$ cat src/rtl/key_load_ctrl_if.sv
// Handshake and result bus between the key store / core side and key_load_ctrl.
// The controller uses the slave modport; the key-store side uses master.
interface key_load_ctrl_if #(
    parameter int KEY_W = 8
);
    logic             start;
    logic             kbit_valid;
    logic             kbit_data;
    logic             kbit_ready;
    logic             retry_req;
    logic [KEY_W-1:0] key;
    logic             key_valid;
    logic             busy;
    logic             err;
    logic             lockout;

    modport master (
        output start, kbit_valid, kbit_data,
        input  kbit_ready, retry_req, key, key_valid, busy, err, lockout
    );

    modport slave (
        input  start, kbit_valid, kbit_data,
        output kbit_ready, retry_req, key, key_valid, busy, err, lockout
    );
endinterface

$ cat src/rtl/key_load_ctrl.sv
// Loads a serial, even-parity-protected unlock key with retry on error/timeout
// and a sticky lockout after MAX_RETRY+1 failed attempts.
module key_load_ctrl #(
    parameter int KEY_W     = 8,
    parameter int MAX_RETRY = 3,
    parameter int TIMEOUT   = 16
) (
    input  logic            clk,
    input  logic            rst,
    key_load_ctrl_if.slave  bus
);
    localparam int BW = (KEY_W > 1) ? $clog2(KEY_W) : 1;
    localparam int IW = $clog2(TIMEOUT + 1);
    localparam int RW = $clog2(MAX_RETRY + 2);

    typedef enum logic [2:0] {
        S_IDLE, S_SHIFT, S_PARITY, S_RETRY, S_DONE, S_LOCK
    } state_t;

    state_t           r_state;
    state_t           w_next;
    logic [KEY_W-1:0] r_shift;
    logic [BW-1:0]    r_bitcnt;
    logic [IW-1:0]    r_idlecnt;
    logic [RW-1:0]    r_retrycnt;
    logic [KEY_W-1:0] r_key;
    logic             r_key_valid;
    logic             r_kbit_ready;
    logic             r_retry_req;
    logic             r_busy;
    logic             r_err;
    logic             r_lockout;

    logic w_active;
    logic w_hs;
    logic w_timeout;
    logic w_pass;
    logic w_fail;

    always_comb begin
        w_next    = r_state;
        w_pass    = 1'b0;
        w_fail    = 1'b0;
        w_active  = (r_state == S_SHIFT) || (r_state == S_PARITY);
        w_hs      = w_active && r_kbit_ready && bus.kbit_valid;
        // A handshake on the expiry cycle wins over the timeout.
        w_timeout = w_active && !w_hs && (r_idlecnt == IW'(TIMEOUT - 1));

        case (r_state)
            S_IDLE:   if (bus.start) w_next = S_SHIFT;
            S_SHIFT: begin
                if (w_hs && (r_bitcnt == BW'(KEY_W - 1))) w_next = S_PARITY;
                else if (w_timeout)                      w_fail = 1'b1;
            end
            S_PARITY: begin
                if (w_hs) begin
                    if (bus.kbit_data == ^r_shift) begin
                        w_pass = 1'b1;
                        w_next = S_DONE;
                    end else begin
                        w_fail = 1'b1;
                    end
                end else if (w_timeout) begin
                    w_fail = 1'b1;
                end
            end
            S_RETRY:  w_next = S_SHIFT;
            S_DONE:   w_next = S_DONE;
            S_LOCK:   w_next = S_LOCK;
            default:  w_next = S_IDLE;
        endcase

        if (w_fail) w_next = (r_retrycnt == RW'(MAX_RETRY)) ? S_LOCK : S_RETRY;
    end

    always_ff @(posedge clk) begin
        if (rst) begin
            r_state      <= S_IDLE;
            r_shift      <= '0;
            r_bitcnt     <= '0;
            r_idlecnt    <= '0;
            r_retrycnt   <= '0;
            r_key        <= '0;
            r_key_valid  <= 1'b0;
            r_kbit_ready <= 1'b0;
            r_retry_req  <= 1'b0;
            r_busy       <= 1'b0;
            r_err        <= 1'b0;
            r_lockout    <= 1'b0;
        end else begin
            r_state      <= w_next;
            // Status outputs are registered decodes of the upcoming state.
            r_kbit_ready <= (w_next == S_SHIFT) || (w_next == S_PARITY);
            r_busy       <= (w_next == S_SHIFT) || (w_next == S_PARITY) || (w_next == S_RETRY);
            r_retry_req  <= (w_next == S_RETRY);
            r_lockout    <= (w_next == S_LOCK);
            r_err        <= w_fail;

            if (w_fail) r_retrycnt <= r_retrycnt + 1'b1;

            if (w_pass) begin
                r_key       <= r_shift;
                r_key_valid <= 1'b1;
            end

            if ((r_state == S_IDLE && bus.start) || r_state == S_RETRY) begin
                r_shift   <= '0;
                r_bitcnt  <= '0;
                r_idlecnt <= '0;
            end else if (w_active) begin
                if (w_hs) begin
                    r_idlecnt <= '0;
                    if (r_state == S_SHIFT) begin
                        r_shift[r_bitcnt] <= bus.kbit_data;
                        r_bitcnt          <= r_bitcnt + 1'b1;
                    end
                end else begin
                    r_idlecnt <= r_idlecnt + 1'b1;
                end
            end
        end
    end

    assign bus.kbit_ready = r_kbit_ready;
    assign bus.retry_req  = r_retry_req;
    assign bus.key        = r_key;
    assign bus.key_valid  = r_key_valid;
    assign bus.busy       = r_busy;
    assign bus.err        = r_err;
    assign bus.lockout    = r_lockout;
endmodule

$ cat src/flat_wrapper.sv
// flat-port wrapper written by rule: the top's interface ports become plain ports
module key_load_ctrl_flat 
#(
    parameter int KEY_W     = 8,
    parameter int MAX_RETRY = 3,
    parameter int TIMEOUT   = 16
)
  (clk, rst, bus_start, bus_kbit_valid, bus_kbit_data, bus_kbit_ready, bus_retry_req, bus_key, bus_key_valid, bus_busy, bus_err, bus_lockout);
  key_load_ctrl_if #(.KEY_W(KEY_W)) bus_i ();
  input  logic clk;
  input  logic rst;
  input wire logic [$bits(bus_i.start)-1:0] bus_start;
  input wire logic [$bits(bus_i.kbit_valid)-1:0] bus_kbit_valid;
  input wire logic [$bits(bus_i.kbit_data)-1:0] bus_kbit_data;
  output wire logic [$bits(bus_i.kbit_ready)-1:0] bus_kbit_ready;
  output wire logic [$bits(bus_i.retry_req)-1:0] bus_retry_req;
  output wire logic [$bits(bus_i.key)-1:0] bus_key;
  output wire logic [$bits(bus_i.key_valid)-1:0] bus_key_valid;
  output wire logic [$bits(bus_i.busy)-1:0] bus_busy;
  output wire logic [$bits(bus_i.err)-1:0] bus_err;
  output wire logic [$bits(bus_i.lockout)-1:0] bus_lockout;
  assign bus_i.start = bus_start;
  assign bus_i.kbit_valid = bus_kbit_valid;
  assign bus_i.kbit_data = bus_kbit_data;
  assign bus_kbit_ready = bus_i.kbit_ready;
  assign bus_retry_req = bus_i.retry_req;
  assign bus_key = bus_i.key;
  assign bus_key_valid = bus_i.key_valid;
  assign bus_busy = bus_i.busy;
  assign bus_err = bus_i.err;
  assign bus_lockout = bus_i.lockout;
  key_load_ctrl #(.KEY_W(KEY_W), .MAX_RETRY(MAX_RETRY), .TIMEOUT(TIMEOUT)) u_core (.clk(clk), .rst(rst), .bus(bus_i));
endmodule
$ cat config.mk
export PLATFORM = asap7
export DESIGN_NAME = key_load_ctrl_flat
export DESIGN_NICKNAME = d
export VERILOG_FILES = /design/src/rtl/key_load_ctrl_if.sv /design/src/rtl/key_load_ctrl.sv /design/src/flat_wrapper.sv
export SDC_FILE = /design/constraint.sdc
export NUM_CORES = 1
export LEC_CHECK = 0
export BUFFER_PORTS_ARGS = -buffer_cell BUFx4_ASAP7_75t_R
export CAP_MARGIN = 40
export CORE_ASPECT_RATIO = 1.2
export CORE_MARGIN = 1.2
export CORE_UTILIZATION = 45
export CORNER = WC
export DETAILED_ROUTE_END_ITERATION = 8
export HOLD_SLACK_MARGIN = 6.0
export PLACE_DENSITY = 0.69
export REMOVE_ABC_BUFFERS = 1
export SLEW_MARGIN = 15
export SYNTH_ARGS = -nofsm -noshare
export SYNTH_HDL_FRONTEND = slang
export SYNTH_SLANG_ARGS = --single-unit
$ cat constraint.sdc
# times in ps, capacitances in fF
create_clock -name clk -period 1360 [get_ports clk]
set_input_delay 136 -clock clk [delete_from_list [all_inputs] [get_ports clk]]
set_output_delay 136 -clock clk [all_outputs]
set_load 1 [all_outputs]
$ cat asap7_excerpts/config.mk
# From asap7/config.mk (excerpt)
# The design's config.mk overrides what is set with ?=.
export DONT_USE_CELLS          = *x1p*_ASAP7* *xp*_ASAP7*
export DONT_USE_CELLS          += SDF* ICG*
export MIN_ROUTING_LAYER       ?= M2
export MIN_CLK_ROUTING_LAYER   ?= M4
export MAX_ROUTING_LAYER       ?= M7
$ cat asap7_excerpts/tech.lef
# From asap7/lef/asap7_tech_1x_201209.lef (excerpt)
LAYER M2
  TYPE ROUTING ;
  DIRECTION HORIZONTAL ;
  WIDTH 0.018 ;
  PITCH 0.045 0.036 ;
END M2
LAYER M3
  TYPE ROUTING ;
  DIRECTION VERTICAL ;
  PITCH 0.036 ;
  WIDTH 0.018 ;
END M3
LAYER M4
  TYPE ROUTING ;
  DIRECTION HORIZONTAL ;
  PITCH 0.048 ;
  WIDTH 0.024 ;
END M4
LAYER M5
  TYPE ROUTING ;
  DIRECTION VERTICAL ;
  PITCH 0.048 ;
  WIDTH 0.024 ;
END M5
LAYER M6
  TYPE ROUTING ;
  DIRECTION HORIZONTAL ;
  PITCH 0.064 ;
  WIDTH 0.032 ;
END M6
LAYER M7
  TYPE ROUTING ;
  DIRECTION VERTICAL ;
  PITCH 0.064 ;
  WIDTH 0.032 ;
  TYPE ROUTING ;
  DIRECTION VERTICAL ;
END M7
# From asap7/lef/asap7sc7p5t_28_R_1x_220121a.lef (excerpt)
SITE asap7sc7p5t
  CLASS CORE ;
  SIZE 0.054 BY 0.270 ;
END asap7sc7p5t
$ cat asap7_excerpts/setRC.tcl
# From asap7/setRC.tcl (excerpt)
# Resistance in kohm and capacitance in fF, per um of wire. Final timing uses extracted values instead.
set_layer_rc -layer M2 -resistance 4.62311E-02 -capacitance 1.84542E-01
set_layer_rc -layer M3 -resistance 3.63251E-02 -capacitance 1.53955E-01
set_layer_rc -layer M4 -resistance 2.03083E-02 -capacitance 1.89434E-01
set_layer_rc -layer M5 -resistance 1.93005E-02 -capacitance 1.71593E-01
set_layer_rc -layer M6 -resistance 1.18619E-02 -capacitance 1.76146E-01
set_layer_rc -layer M7 -resistance 1.25311E-02 -capacitance 1.47030E-01
set_wire_rc -signal -resistance 3.23151E-02 -capacitance 1.73323E-01
set_wire_rc -clock -resistance 5.13971E-02 -capacitance 1.44549E-01
$ cat asap7_excerpts/cells.lib
/* An excerpt, not the whole library; the values are those that the flow read. It holds, for a
   selection of cell families, the type with the most instances after synthesis of run 1. Some cells
   of the worst setup path after synthesis of run 1 are included. Some of that path's arcs have
   their delay table, in full. The other tables are samples, cut to their first index points. Units
   and nominal conditions, the same in each file, are given once. Other cells, attributes and tables
   are omitted. */
/* asap7/lib/NLDM/asap7sc7p5t_INVBUF_RVT_SS_nldm_220122.lib.gz */
library (asap7sc7p5t_INVBUF_RVT_SS_nldm_211120) {
  delay_model : table_lookup;
  capacitive_load_unit (1,ff);
  leakage_power_unit : "1pW";
  time_unit : "1ps";
  voltage_unit : "1V";
  nom_temperature : 100;
  nom_voltage : 0.63;
  operating_conditions (PVT_0P63V_100C) {
    process : 1;
    temperature : 100;
    voltage : 0.63;
  }
  lu_table_template (delay_template_7x7_x1) {
    variable_1 : input_net_transition;
    variable_2 : total_output_net_capacitance;
  }
  cell (BUFx2_ASAP7_75t_R) {
    area : 0.0729;
    pin (Y) {
      direction : output;
      function : "A";
      timing () {
        related_pin : "A";
        timing_sense : positive_unate;
        timing_type : combinational;
        cell_rise (delay_template_7x7_x1) {
          index_1 ("5, 10, 20, 40, 80, 160, 320");
          index_2 ("1.44, 2.88, 5.76, 11.52, 23.04, 46.08, 92.16");
          values ( \
            "24.4071, 29.7048, 39.3654, 58.0474, 95.0163, 168.819, 316.285", \
            "26.3042, 31.6256, 41.1868, 59.9505, 96.839, 170.67, 318.201", \
            "29.897, 35.1704, 44.8399, 63.53, 100.531, 174.337, 321.807", \
            "36.702, 41.9959, 51.6744, 70.2806, 107.291, 181.112, 328.579", \
            "46.8935, 52.3365, 62.1418, 80.8792, 117.768, 191.583, 339.081", \
            "60.9308, 66.7068, 76.5867, 95.437, 132.318, 205.994, 353.48", \
            "79.8397, 86.3696, 96.8407, 115.442, 152.355, 226.391, 373.977" \
          );
        }
      }
    }
    pin (A) {
      direction : input;
      capacitance : 0.5065;
      rise_capacitance : 0.5065;
      fall_capacitance : 0.506375;
    }
  }
  cell (INVx1_ASAP7_75t_R) {
    area : 0.04374;
    leakage_power () {
      value : 707.158;
    }
    pin (Y) {
      direction : output;
      function : "!A";
    }
    pin (A) {
      direction : input;
      capacitance : 0.578766;
      rise_capacitance : 0.578766;
      fall_capacitance : 0.578112;
    }
  }
}
/* asap7/lib/NLDM/asap7sc7p5t_SEQ_RVT_SS_nldm_220123.lib */
library (asap7sc7p5t_SEQ_RVT_SS_nldm_220123) {
  power_lut_template (passive_power_template_7x1) {
    variable_1 : input_transition_time;
  }
  cell (DFFHQNx1_ASAP7_75t_R) {
    area : 0.2916;
    leakage_power () {
      value : 3148.24;
    }
    pin (QN) {
      direction : output;
      function : "IQN";
    }
    pin (CLK) {
      direction : input;
      capacitance : 0.446638;
      rise_capacitance : 0.446567;
      fall_capacitance : 0.446638;
      internal_power () {
        when : "(!D * !QN)";
        fall_power (passive_power_template_7x1) {
          index_1 ("5, 10");
          values ( \
            "0.451302, 0.449199" \
          );
        }
      }
    }
    pin (D) {
      direction : input;
      capacitance : 0.524726;
      rise_capacitance : 0.524726;
      fall_capacitance : 0.518657;
    }
    ff (IQN,IQNN) {
      clocked_on : "CLK";
      next_state : "!D";
    }
  }
}
/* asap7/lib/NLDM/asap7sc7p5t_SIMPLE_RVT_SS_nldm_211120.lib.gz */
library (asap7sc7p5t_SIMPLE_RVT_SS_nldm_211120) {
  lu_table_template (delay_template_7x7_x1) {
    variable_1 : input_net_transition;
    variable_2 : total_output_net_capacitance;
  }
  cell (AND3x1_ASAP7_75t_R) {
    area : 0.08748;
    leakage_power () {
      value : 1507.8;
    }
    pin (Y) {
      direction : output;
      function : "(A * B * C)";
    }
    pin (A) {
      direction : input;
      capacitance : 0.548668;
      rise_capacitance : 0.547046;
      fall_capacitance : 0.548668;
    }
    pin (B) {
      direction : input;
      capacitance : 0.511133;
      rise_capacitance : 0.511133;
      fall_capacitance : 0.501984;
    }
    pin (C) {
      direction : input;
      capacitance : 0.510343;
      rise_capacitance : 0.510343;
      fall_capacitance : 0.499426;
    }
  }
  cell (NAND2x1_ASAP7_75t_R) {
    area : 0.08748;
    leakage_power () {
      value : 1019.9;
    }
    pin (Y) {
      direction : output;
      function : "(!A) + (!B)";
    }
    pin (A) {
      direction : input;
      capacitance : 0.924899;
      rise_capacitance : 0.924899;
      fall_capacitance : 0.89242;
    }
    pin (B) {
      direction : input;
      capacitance : 0.924444;
      rise_capacitance : 0.924352;
      fall_capacitance : 0.924444;
    }
  }
  cell (OR3x1_ASAP7_75t_R) {
    area : 0.08748;
    leakage_power () {
      value : 1201.74;
    }
    pin (Y) {
      direction : output;
      function : "(A) + (B) + (C)";
    }
    pin (A) {
      direction : input;
      capacitance : 0.549179;
      rise_capacitance : 0.549179;
      fall_capacitance : 0.548439;
    }
    pin (B) {
      direction : input;
      capacitance : 0.510903;
      rise_capacitance : 0.504309;
      fall_capacitance : 0.510903;
    }
    pin (C) {
      direction : input;
      capacitance : 0.511424;
      rise_capacitance : 0.50249;
      fall_capacitance : 0.511424;
    }
  }
  cell (OR4x1_ASAP7_75t_R) {
    area : 0.10206;
    pin (Y) {
      direction : output;
      function : "(A) + (B) + (C) + (D)";
      timing () {
        related_pin : "D";
        timing_sense : positive_unate;
        timing_type : combinational;
        cell_fall (delay_template_7x7_x1) {
          index_1 ("5, 10, 20, 40, 80, 160, 320");
          index_2 ("0.72, 1.44, 2.88, 5.76, 11.52, 23.04, 46.08");
          values ( \
            "56.8821, 63.1783, 73.3117, 90.016, 119.582, 175.923, 287.422", \
            "57.9101, 64.2198, 74.318, 91.0416, 120.609, 176.954, 288.462", \
            "59.705, 66.0229, 76.118, 92.8381, 122.403, 178.752, 290.258", \
            "62.8918, 69.2171, 79.3043, 96.0238, 125.631, 181.93, 293.455", \
            "68.3739, 74.7798, 84.9038, 101.72, 131.353, 187.615, 299.114", \
            "75.2236, 81.9544, 92.5313, 109.861, 140.027, 196.596, 308.073", \
            "85.4376, 92.6479, 103.887, 121.816, 152.666, 209.758, 321.758" \
          );
        }
      }
    }
    pin (A) {
      direction : input;
      capacitance : 0.553988;
      rise_capacitance : 0.553988;
      fall_capacitance : 0.55117;
    }
    pin (B) {
      direction : input;
      capacitance : 0.50988;
      rise_capacitance : 0.503481;
      fall_capacitance : 0.50988;
    }
    pin (C) {
      direction : input;
      capacitance : 0.505853;
      rise_capacitance : 0.497947;
      fall_capacitance : 0.505853;
    }
    pin (D) {
      direction : input;
      capacitance : 0.524946;
      rise_capacitance : 0.515291;
      fall_capacitance : 0.524946;
    }
  }
}
# The excerpt's cells in the synthesized netlist of run 1
[synth_cells_by_type] cell_type="DFFHQNx1" count=36 area_um2=10.498
[synth_cells_by_type] cell_type="INVx1" count=28 area_um2=1.225
[synth_cells_by_type] cell_type="AND3x1" count=16 area_um2=1.400
[synth_cells_by_type] cell_type="NAND2x1" count=14 area_um2=1.225
[synth_cells_by_type] cell_type="OR3x1" count=13 area_um2=1.137
[synth_cells_by_type] cell_type="BUFx2" count=13 area_um2=0.948
[synth_cells_by_type] cell_type="OR4x1" count=6 area_um2=0.612
[synth_cells_by_type] cell_type="other types (22)" count=88 area_um2=10.833
[synth_cells_by_type] cell_type="total" count=214 area_um2=27.877

# Slew, load and delay along the worst setup path after synthesis of run 1
# Ideal clock, no wire load.
[synth_launch] path_kind="flip-flop to flip-flop" launch_clk_at_ps=0.0
[synth_arcs] cell_type="DFFHQNx1" arc="CLK to QN" edge_in_out="rise to fall" input_transition_ps=0.0 fanout=1 load_cap_fF=1.12 cell_delay_ps=71.7
[synth_arcs] cell_type="BUFx6f" arc="A to Y" edge_in_out="fall to fall" input_transition_ps=35.8 fanout=7 load_cap_fF=5.67 cell_delay_ps=37.6
[synth_arcs] cell_type="XNOR2x1" arc="B to Y" edge_in_out="fall to fall" input_transition_ps=17.3 fanout=2 load_cap_fF=1.04 cell_delay_ps=31.7
[synth_arcs] cell_type="OR4x1" arc="D to Y" edge_in_out="fall to fall" input_transition_ps=20.5 fanout=4 load_cap_fF=2.45 cell_delay_ps=73.2
[synth_arcs] cell_type="OR4x1" arc="D to Y" edge_in_out="fall to fall" input_transition_ps=40.1 fanout=2 load_cap_fF=1.54 cell_delay_ps=69.9
[synth_arcs] cell_type="AOI22x1" arc="A2 to Y" edge_in_out="fall to rise" input_transition_ps=31.3 fanout=7 load_cap_fF=3.86 cell_delay_ps=45.0
[synth_arcs] cell_type="AO221x1" arc="B1 to Y" edge_in_out="rise to rise" input_transition_ps=70.9 fanout=4 load_cap_fF=1.82 cell_delay_ps=61.6
[synth_arcs] cell_type="OA211x2" arc="B to Y" edge_in_out="rise to rise" input_transition_ps=36.4 fanout=1 load_cap_fF=0.51 cell_delay_ps=42.9
[synth_arcs] cell_type="BUFx2" arc="A to Y" edge_in_out="rise to rise" input_transition_ps=16.8 fanout=1 load_cap_fF=0.52 cell_delay_ps=25.4
[synth_capture] t_arrival_ps=459.0 required_ps=1332.4 setup_slack_ps=873.5

==> results of run 1 <==
[cell families after synthesis]
family,synth area share
buffers and inverters,0.0988
xor gates and xnor gates,0.0873
and+or+nand+nor,0.272
DFF,0.377
AOI/OAI and AO/OA,0.165
[power breakdown]
part	internal, mW	switching, mW	leakage (nW)
clock network	0.00502	0.00772	8.49
registers	0.0252	0.000463	91.6
logic	0.00236	0.00284	308
[Yosys cell counts (all sizes together)]
cell type	instances	area share
OA211	10	0.042
AO21	4	0.013
OAI22	1	0.0052
OR4	6	0.022
AND4	10	0.037
OR2	4	0.013
AND2	12	0.038
XNOR2	11	0.064
OA22	1	0.0052
OAI21	2	0.0084
NAND2	14	0.044
OA31	1	0.0078
OA21	3	0.011
OR5	1	0.0042
AOI211	8	0.050
AOI21	1	0.0042
INV	28	0.044
AND3	16	0.050
BUF	17	0.055
AO221	1	0.0052
AND5	2	0.0084
AOI22	1	0.0052
DFFHQN	36	0.38
AO32	2	0.0084
XOR2	4	0.023
OR3	13	0.041
NOR2	5	0.016
[cell usage in the layout (no fill, tap or decap), types with 5 or more instances in the layout]
cell type  netlist  routed
BUFx2           13       5
BUFx4            0      18
DFFHQNx1        36      36
OA211x2         10      10
OR4x1            6       6
AOI211x1         8       8
NAND2x1         14      14
AND2x2          12      12
NOR2x1           5       5
XNOR2x2          9       9
AND4x1          10      10
AND3x1          16      16
INVx1           28      28
OR3x1           13      13
[area by class of cell]
| cell class | count | area, um^2 |
|---|---|---|
| Timing Repair Buffer | 18 | 1.84 |
| Sequential cell | 36 | 10.5 |
| Clock buffer | 7 | 0.598 |
| Tap cell | 62 | 1.81 |
| Multi-Input combinational cell | 133 | 14.6 |
| Fill cell | 336 | 29.1 |
| Inverter | 28 | 1.22 |
[worst max-delay path: stages, from the launching register on]
cell and delay, ps:
DFFHQNx1 127, XOR2x2 73, AND4x1 96, INVx1 50
AOI22x1 57, AO221x1 68, OA211x2 45
[layer usage]
metal  wire, um  global-route usage
M2          173               0.111
M3          234               0.111
M4           24              0.0216
M5           10              0.0157
M6            0                   0
M7            0                   0
[sequential cells by signal, indices dropped and copies added, names as in the netlist]
| signal | cells |
|---|---|
| u_core.bus.retry_req | 1 |
| u_core.r_state | 3 |
| u_core.bus.key_valid | 1 |
| u_core.bus.err | 1 |
| u_core.bus.busy | 1 |
| u_core.bus.key | 8 |
| u_core.bus.kbit_ready | 1 |
| u_core.bus.lockout | 1 |
| u_core.r_idlecnt | 5 |
| u_core.r_retrycnt | 3 |
| u_core.r_shift | 8 |
| u_core.r_bitcnt | 3 |
[stage by stage]
stage	setup slack (ps)	instances	instance area, um^2	utilization	hold slack, ps
after floorplan	871	197	26.3	-	75.1
after global placement	842	277	30.0	0.503	79.0
after detailed placement	834	277	30.0	0.503	80.4
after CTS	827	284	30.6	0.513	80.1
after global routing	804	284	30.6	0.513	81.4
final	823	284	30.6	0.513	78.8
[how the worst max path moves through the flow]
stage	slack (ps)	startpoint	cells after the start	end
4_1_cts	827	u_core.r_state[1]	6	u_core.bus.kbit_ready
5_1_grt	804	u_core.r_state[1]	6	u_core.bus.busy
3_3_place_gp	842	u_core.r_state[1]	6	u_core.bus.lockout
6_report	823	u_core.r_state[1]	6	u_core.bus.kbit_ready
3_5_place_dp	834	u_core.r_state[1]	6	u_core.bus.lockout
2_1_floorplan	871	u_core.r_state[1]	6	u_core.bus.lockout
==> out/results.tsv, run 1 <==
stage	metric	value	unit
worst_setup_path	start_kind	flip-flop	
worst_setup_path	regToRegStartpoint	u_core.r_state[1]	
timing	relSlewSlack	0.546	
placement	io_buffers	18	
die	die-area	106	um^2
worst_setup_path	critPathCaptureType	flip-flop	
clock_network	cts_tree	built	
die	start_util	0.467	
hold_path	worstHoldEndpoint	u_core.bus.key_valid	
synth	synth_cell_type_count	29	
clock_network	clkTransAtPathRegs	48	ps
hold_path	hold_path_startpoint	u_core.bus.key_valid	
clock_network	post-cts-setup-buffer-count	0	
synth	yosys_warnings	1	
clock_network	cts_root_buffer	BUFx2	
global_route	grt-ovfl-total	0	
final_layout	area_growth	9.73	%
hold_path	min_path_type	reg2reg	
worst_setup_path	worst-r2r-cell-count	6	
clock_network	cts_made_buffers	5	
synth	syn_inst	214	
clock_network	cts_resized	0	
routing	ant_nets	0	
timing	tightest_slew	145	ps
synth	synth.avg_cell_area	0.130	um^2
die	core	59.7	um^2
routing	routed_wl	443	um
flow_run	cap_violations	0	
global_route	grt_max_degree	14	
worst_setup_path	r2r_slack	823	ps
synth	syn-cell-area	27.9	um^2
final_layout	antennaDiodeCount	0	
final_layout	fin_nets	227	
routing	drc_errors	0	
timing	fin_skew	7.25	ps
routing	wl_per_cell	1.56	um
global_route	gr-usage-all-layers	0.0535	
worst_setup_path	crit_required	1417	ps
clock_network	clkLatencyLatePin	78	ps
timing	finalCriticalPeriod	537	ps
placement	dp_hpwl	329	um
routing	vias_per_cell	6.22	
worst_setup_path	setup.worst_path.class	reg2reg	
timing	drv_slew	0	
global_route	grt_pass1_wl	730	um
worst_setup_path	r2r-end	u_core.bus.kbit_ready	
clock_network	cts.path.max_buffers	2	
timing	setup_viol	0	
synth	synth-seq-area-share	0.377	
die	num_rows	31	
routing	drtIter0Drc	40	
power_and_ir_drop	vdd_drop_max	0.482	mV
global_route	grt_pass1_vias	1696	
worst_setup_path	arrival	594	ps
worst_setup_path	path_max_fanout	11	
power_and_ir_drop	power_density	1440	mW/mm^2
final_layout	drive_gt1_frac	0.311	
die	io_pins	19	
die	die_w	9.58	um
routing	drt_pass1_iterations	3	
clock_network	h-tree-depth	2	
clock_network	clock-sinks	36	
routing	vias	1767	
timing	fmax	1.86	GHz
timing	fin_setup_tns	0	ps
synth	ys_ff_latch	36	
power_and_ir_drop	p_total	44.0	uW
clock_network	cts_hold_repair.buffers	0	
timing	finalCritPeriodShare	0.395	
die	fp.dieH	11.0	um
timing	hold_viol	0	
run_status	outcome	complete, no violations	
hold_path	hold_path_depth	1	
placement	globalplace.congestion	0.497	
timing	grt_setup_unrepaired	no	
power_and_ir_drop	p_leak	408	nW
Note: power is estimated with default switching activity, not from simulation.
==> run 2: changes to the inputs <==
==> constraint.sdc (replaced) <==
# times in ps, capacitances in fF
create_clock -name clk -period 519 [get_ports clk]
set_input_delay 51.9 -clock clk [delete_from_list [all_inputs] [get_ports clk]]
set_output_delay 51.9 -clock clk [all_outputs]
set_load 1 [all_outputs]
==> run 2 against run 1 <==
  * Sequential cell count did not move
  * Maximum frequency rose by 9.7%
  * Global-route usage rose by 0.29 points
  * Hold slack got worse by 51 ps
  * Wire length rose by 2.7%
  * Largest power group unchanged
==> out/results.tsv, run 2 (synthesized netlist as in run 1, its figures left out) <==
stage	metric	value	unit	change
timing	fin_setup_tns	0	ps	unchanged
final_layout	instances_no_fill	291		+2.5%
final_layout	fill_cells	301		-10%
global_route	grt_pass1_vias	1674		-1.3%
routing	top_layer	M5		
timing	setup_viol	0		unchanged
timing	finalCriticalPeriod	490	ps	-47.3 ps
final_layout	drive_gt1_frac	0.332		+0.0211
worst_setup_path	regToRegStartpoint	u_core.r_state[1]		
worst_setup_path	arrival	547	ps	-47 ps
hold_path	worstHoldEndpoint	u_core.bus.key_valid		
worst_setup_path	crit_path_cell_trace	XNOR2x1, OR4x1, OR4x1, AOI22x1, AO221x1, OA211x2		
global_route	gr-usage-all-layers	0.0564		+0.00293
clock_network	cts_tree	built		
routing	drtIter0Drc	46		+15%
global_route	grt-ovfl-total	0		unchanged
power_and_ir_drop	pwr-share-comb	0.125		about the same
die	core	59.7	um^2	unchanged
final_layout	fin_area	31.1	um^2	+1.8%
routing	vias	1777		+0.57%
placement	dp_hpwl	348	um	+5.7%
routing	vias_per_cell	6.11		-1.9%
placement	io_buffers	18		unchanged
routing	m2_length	185	um	+6.9%
placement	dpl-instance-area	30.4	um^2	+1.2%
die	die-area	106	um^2	unchanged
timing	hold_viol	0		unchanged
timing	finalCritPeriodShare	0.944		+0.549
worst_setup_path	setup.worst_path.class	reg2reg		
placement	pre_cts_slack	44.4	ps	-790 ps
final_layout	fin_nets	233		+2.6%
global_route	grt_max_degree	14		unchanged
die	die_w	9.58	um	unchanged
power_and_ir_drop	p_leak	420	nW	+2.9%
worst_setup_path	crit_path_frequent_cell	OR4x1		
worst_setup_path	r2r-end	u_core.bus.kbit_ready		
timing	grt_setup_unrepaired	no		
clock_network	cts_root_buffer	BUFx2		
worst_setup_path	cp_slowest_cell	DFFHQNx1		
die	num_rows	31		unchanged
run_status	outcome	complete, no violations		
die	fp.dieH	11.0	um	unchanged
placement	dp_cells	282		+1.8%
power_and_ir_drop	vdd_drop_max	0.860	mV	+78%
flow_run	cap_violations	0		unchanged
power_and_ir_drop	pwr-share-seq	0.560		-0.025
routing	ant_nets	0		unchanged
timing	tightest_slew	125	ps	-20.2 ps
hold_path	min_path_type	in2reg		
timing	drv_slew	0		unchanged
worst_setup_path	worst-r2r-cell-count	6		unchanged
final_layout	final_cell_mix	DFFHQNx1 (36), INVx1 (28), BUFx4 (18)		
final_layout	mostFrequentLayoutCell	DFFHQNx1		
worst_setup_path	path_max_fanout	7		-4
clock_network	cts_made_buffers	5		unchanged
routing	wl_per_cell	1.56	um	+0.24%
worst_setup_path	critPathCaptureType	flip-flop		
timing	relSlewSlack	0.609		+0.0631
clock_network	clkTransAtPathRegs	54	ps	+6 ps
routing	routed_wl	455	um	+2.7%
final_layout	antennaDiodeCount	0		unchanged
power_and_ir_drop	power_density	3830	mW/mm^2	+170%
worst_setup_path	crit_required	576	ps	-841 ps
clock_network	cts.path.max_buffers	2		unchanged
timing	fin_ws	29.3	ps	-794 ps
die	start_util	0.467		unchanged
routing	drc_errors	0		unchanged
routing	drt_pass1_iterations	2		-1
timing	fin_skew	8.41	ps	+1.16 ps
placement	globalplace.congestion	0.531		+6.8%
clock_network	cts_resized	0		unchanged
clock_network	clkLatencyLatePin	79	ps	+2 ps
worst_setup_path	r2r_slack	29	ps	-794 ps
routing	m4_length	28	um	+17%
power_and_ir_drop	clockPowerShare	0.315		+0.025
routing	wl_m3	232	um	-0.85%
hold_path	hold_path_startpoint	rst		
power_and_ir_drop	power.internal	88.6	uW	+170%
final_layout	area_growth	11.7	%	
timing	fmax	2.04	GHz	+9.7%
power_and_ir_drop	swShare	0.254		+0.00332
global_route	grt_pass1_wl	778	um	+6.6%
clock_network	h-tree-depth	2		unchanged
worst_setup_path	start_kind	flip-flop		
clock_network	clock-sinks	36		unchanged
power_and_ir_drop	power.switching	30.3	uW	+170%
hold_path	hold_path_depth	3		+2
die	io_pins	19		unchanged
final_layout	fin_util	0.522		+0.00929
worst_setup_path	max_stage_delay	108	ps	-20 ps
==> run 2: changes by cell type in the layout (fill, tap and decap cells not counted), sizes merged <==
cell / delta
BUF: +6
INV: +1
==> run 2: worst max-delay path by stage <==
stage,to,slack [ps],start
final,u_core.bus.kbit_ready,29,u_core.r_state[1]
after global routing,u_core.bus.kbit_ready,10,u_core.r_state[0]
after CTS,u_core.bus.kbit_ready,32,u_core.r_state[1]
after detailed placement,u_core.bus.kbit_ready,44,u_core.r_state[1]
after global placement,u_core.bus.lockout,51,u_core.r_state[1]
after floorplan,u_core.bus.lockout,30,u_core.r_state[1]
==> run 2: layout make-up <==
class	instances	area, um^2	share of cell area
well taps	62	1.81	0.0581
multi-input cells	133	14.6	0.470
clock inverters	1	0.0729	0.00234
clock buffers	7	0.642	0.0206
repair buffers	24	2.27	0.0730
flip-flops and latches	36	10.5	0.337
inverters	28	1.22	0.0393
==> run 2: power groups by stage <==
stage                     Combinational [mW]  Sequential (mW)  Clock [mW]
after floorplan                       0.0103           0.0700           0
after global placement                0.0147           0.0697           0
after detailed placement              0.0148           0.0697           0
after CTS                             0.0149           0.0669      0.0387
after global routing                  0.0158           0.0670      0.0404
final                                 0.0149           0.0669      0.0376
==> run 2: what timing repair did <==
item / 4_1_cts / 5_1_grt
endpoints found under the setup margin: 0 / 0
setup buffers: 0 / 0
endpoints found under the hold margin: 6 / 0
hold buffers: 1 / 0
==> run 2: layer usage <==
| layer | up-vias | GRT usage |
|---|---|---|
| M7 | - | 0 |
| M6 | 0 | 0 |
| M5 | 0 | 0.0142 |
| M4 | 16 | 0.0200 |
| M3 | 64 | 0.115 |
| M2 | 944 | 0.125 |
| M1 | 753 | - |
==> run 2: per-stage QoR <==
| stage | hold WS, ps | total power, mW |
|---|---|---|
| global route | 23.1 | 0.123 |
| global placement | 78.8 | 0.0844 |
| detailed placement | 80.1 | 0.0845 |
| finish | 28.1 | 0.119 |
| floorplan | 43.2 | 0.0803 |
| CTS | 24.8 | 0.121 |
==> run 2: critical path: cells and delay by family, from the launching register on <==
family / cells / cell delay, ps
AO/OA/AOI/OAI: 3 / 164
XOR/XNOR: 1 / 45
flip-flops: 1 / 108
AND/OR/NAND/NOR: 2 / 149
==> run 3: changes to the inputs <==
--- a/config.mk
+++ b/config.mk
@@ -12,8 +12,9 @@
 export CORE_UTILIZATION = 45
 export CORNER = WC
 export DETAILED_ROUTE_END_ITERATION = 8
+export GPL_ROUTABILITY_DRIVEN = 1
 export HOLD_SLACK_MARGIN = 6.0
-export PLACE_DENSITY = 0.69
+export PLACE_DENSITY = 0.66
 export REMOVE_ABC_BUFFERS = 1
 export SLEW_MARGIN = 15
 export SYNTH_ARGS = -nofsm -noshare
==> run 3 against run 2 <==
  * Final cell count is 0.69% higher
  * Critical path depth stayed put
  * Power is 5.7% higher
  * Highest routed layer unchanged
  * Non-clock buffer count is 2 higher
  * Via count is 1.5% higher
  * Design area is 1.0% higher
  * First-iteration DRC count is 15% lower
  * Clock skew is 0.40 ps lower
==> out/results.tsv, run 3 (synthesized netlist as in run 1, its figures left out) <==
stage	metric	value	unit	change
run_status	outcome	complete, no violations		
worst_setup_path	setup.worst_path.class	reg2reg		
routing	drt_pass1_iterations	3		+1
worst_setup_path	start_kind	flip-flop		
worst_setup_path	critPathCaptureType	flip-flop		
worst_setup_path	arrival	556	ps	+9 ps
clock_network	cts_resized	0		unchanged
power_and_ir_drop	pwr-share-seq	0.532		-0.028
final_layout	fill_cells	310		+3.0%
clock_network	cts_tree	built		
power_and_ir_drop	p_leak	427	nW	+1.7%
die	start_util	0.467		unchanged
timing	drv_slew	0		unchanged
final_layout	mostFrequentLayoutCell	DFFHQNx1		
die	fp.dieH	11.0	um	unchanged
timing	hold_viol	0		unchanged
die	die_w	9.58	um	unchanged
timing	fin_skew	8.01	ps	-0.400 ps
routing	wl_per_cell	1.50	um	-4.0%
worst_setup_path	crit_path_frequent_cell	OR4x1		
global_route	grt_pass1_wl	757	um	-2.7%
timing	hold-worst-slack	26.1	ps	-2.00 ps
worst_setup_path	cp_slowest_cell	DFFHQNx1		
flow_run	cap_violations	0		unchanged
clock_network	cts_made_buffers	5		unchanged
global_route	grt-ovfl-total	0		unchanged
power_and_ir_drop	power.switching	30.0	uW	-0.84%
final_layout	area_growth	12.9	%	
worst_setup_path	max_stage_delay	117	ps	+9 ps
power_and_ir_drop	power.internal	95.7	uW	+7.9%
routing	drtIter0Drc	39		-15%
worst_setup_path	r2r_slack	20	ps	-9 ps
clock_network	cts_root_buffer	BUFx2		
timing	setup_viol	0		unchanged
placement	io_buffers	18		unchanged
clock_network	clkTransAtPathRegs	54	ps	about the same
routing	vias	1803		+1.5%
timing	tightest_slew	131	ps	+5.83 ps
final_layout	final_cell_mix	DFFHQNx1 (36), INVx1 (28), BUFx4 (18)		
power_and_ir_drop	vdd_drop_max	0.777	mV	-9.6%
routing	drc_errors	0		unchanged
clock_network	h-tree-depth	2		unchanged
power_and_ir_drop	power_density	4010	mW/mm^2	+4.6%
final_layout	fin_nets	235		+0.86%
clock_network	clkLatencyLatePin	78	ps	about the same
routing	routed_wl	440	um	-3.3%
timing	fin_setup_tns	0	ps	unchanged
power_and_ir_drop	clockPowerShare	0.351		+0.036
global_route	grt_pass1_vias	1695		+1.3%
clock_network	clock-sinks	36		unchanged
worst_setup_path	path_max_fanout	7		unchanged
timing	finalCritPeriodShare	0.962		+0.0182
power_and_ir_drop	p_total	126	uW	+5.7%
routing	ant_nets	0		unchanged
final_layout	drive_gt1_frac	0.338		+0.00578
placement	globalplace.congestion	0.513		-3.5%
timing	fmax	2.00	GHz	-1.9%
global_route	grt_max_degree	14		unchanged
die	die-area	106	um^2	unchanged
hold_path	min_path_type	in2reg		
clock_network	cts.path.max_buffers	2		unchanged
power_and_ir_drop	swShare	0.238		-0.0156
worst_setup_path	crit_path_cell_trace	XNOR2x1, OR4x1, OR4x1, AOI22x1, AO221x1, OA211x2		
die	io_pins	19		unchanged
routing	vias_per_cell	6.15		+0.77%
timing	finalCriticalPeriod	499	ps	+9.44 ps
die	core	59.7	um^2	unchanged
die	num_rows	31		unchanged
worst_setup_path	crit_required	575	ps	about the same
placement	dp_hpwl	330	um	-5.2%
power_and_ir_drop	pwr-share-comb	0.116		-0.009
timing	grt_setup_unrepaired	no		
final_layout	antennaDiodeCount	0		unchanged
timing	relSlewSlack	0.591		-0.0182
global_route	gr-usage-all-layers	0.0541		-0.00231
## run 3: metal layers
layer  global-route usage  vias up  routed length [um]
M1                      -      758                   -
M2                  0.118      967                 183
M3                  0.112       64                 220
M4                 0.0208       14                  28
M5                 0.0114        0                   7
M6                      0        0                   0
M7                      0        -                   0
## run 3: layout make-up
| cell class | count | area [um^2] | share of cell area |
|---|---|---|---|
| clock buffers | 8 | 0.889 | 0.0283 |
| multi-input cells | 133 | 14.6 | 0.465 |
| flip-flops and latches | 36 | 10.5 | 0.334 |
| well taps | 62 | 1.81 | 0.0575 |
| inverters | 28 | 1.22 | 0.0389 |
| repair buffers | 26 | 2.42 | 0.0769 |
## run 3: power by group through the flow
stage	Combinational (mW)	Sequential, mW	Clock [mW]
6_report	0.0147	0.0671	0.0443
5_1_grt	0.0154	0.0673	0.0471
4_1_cts	0.0146	0.0672	0.0448
2_1_floorplan	0.0103	0.0700	0
3_3_place_gp	0.0144	0.0700	0
3_5_place_dp	0.0144	0.0700	0
## run 3: stage by stage
step            util  instances  instance area [um^2]  setup slack (ps)
2_1_floorplan      -        197                  26.3              30.3
3_3_place_gp   0.509        282                  30.4              33.0
3_5_place_dp   0.509        282                  30.4              26.7
4_1_cts        0.525        291                  31.3              17.0
5_1_grt        0.527        293                  31.5              1.26
6_report       0.527        293                  31.5              19.8
## run 3: critical path, delay by kind of cell, from the launching register on
kind                      cells  cell delay, ps
and+or+nand+nor               2             148
DFF                           1             117
AOI/OAI and AO/OA             3             164
xor gates and xnor gates      1              48
## run 3: path summary, 6_finish.rpt
path	start	end	cells past startpoint
setup reg to reg	u_core.r_state[0]	u_core.bus.lockout	6
hold / removal	rst	u_core.bus.key_valid	3
hold reg to reg	u_core.bus.key_valid	u_core.bus.key_valid	1
setup / recovery	u_core.r_state[0]	u_core.bus.lockout	6
## run 3: repair_timing
action / in CTS / in global routing
setup buffers: 0 / 2
endpoints found under the hold margin: 4 / 0
endpoints found under the setup margin: 0 / 1
hold buffers: 1 / 0
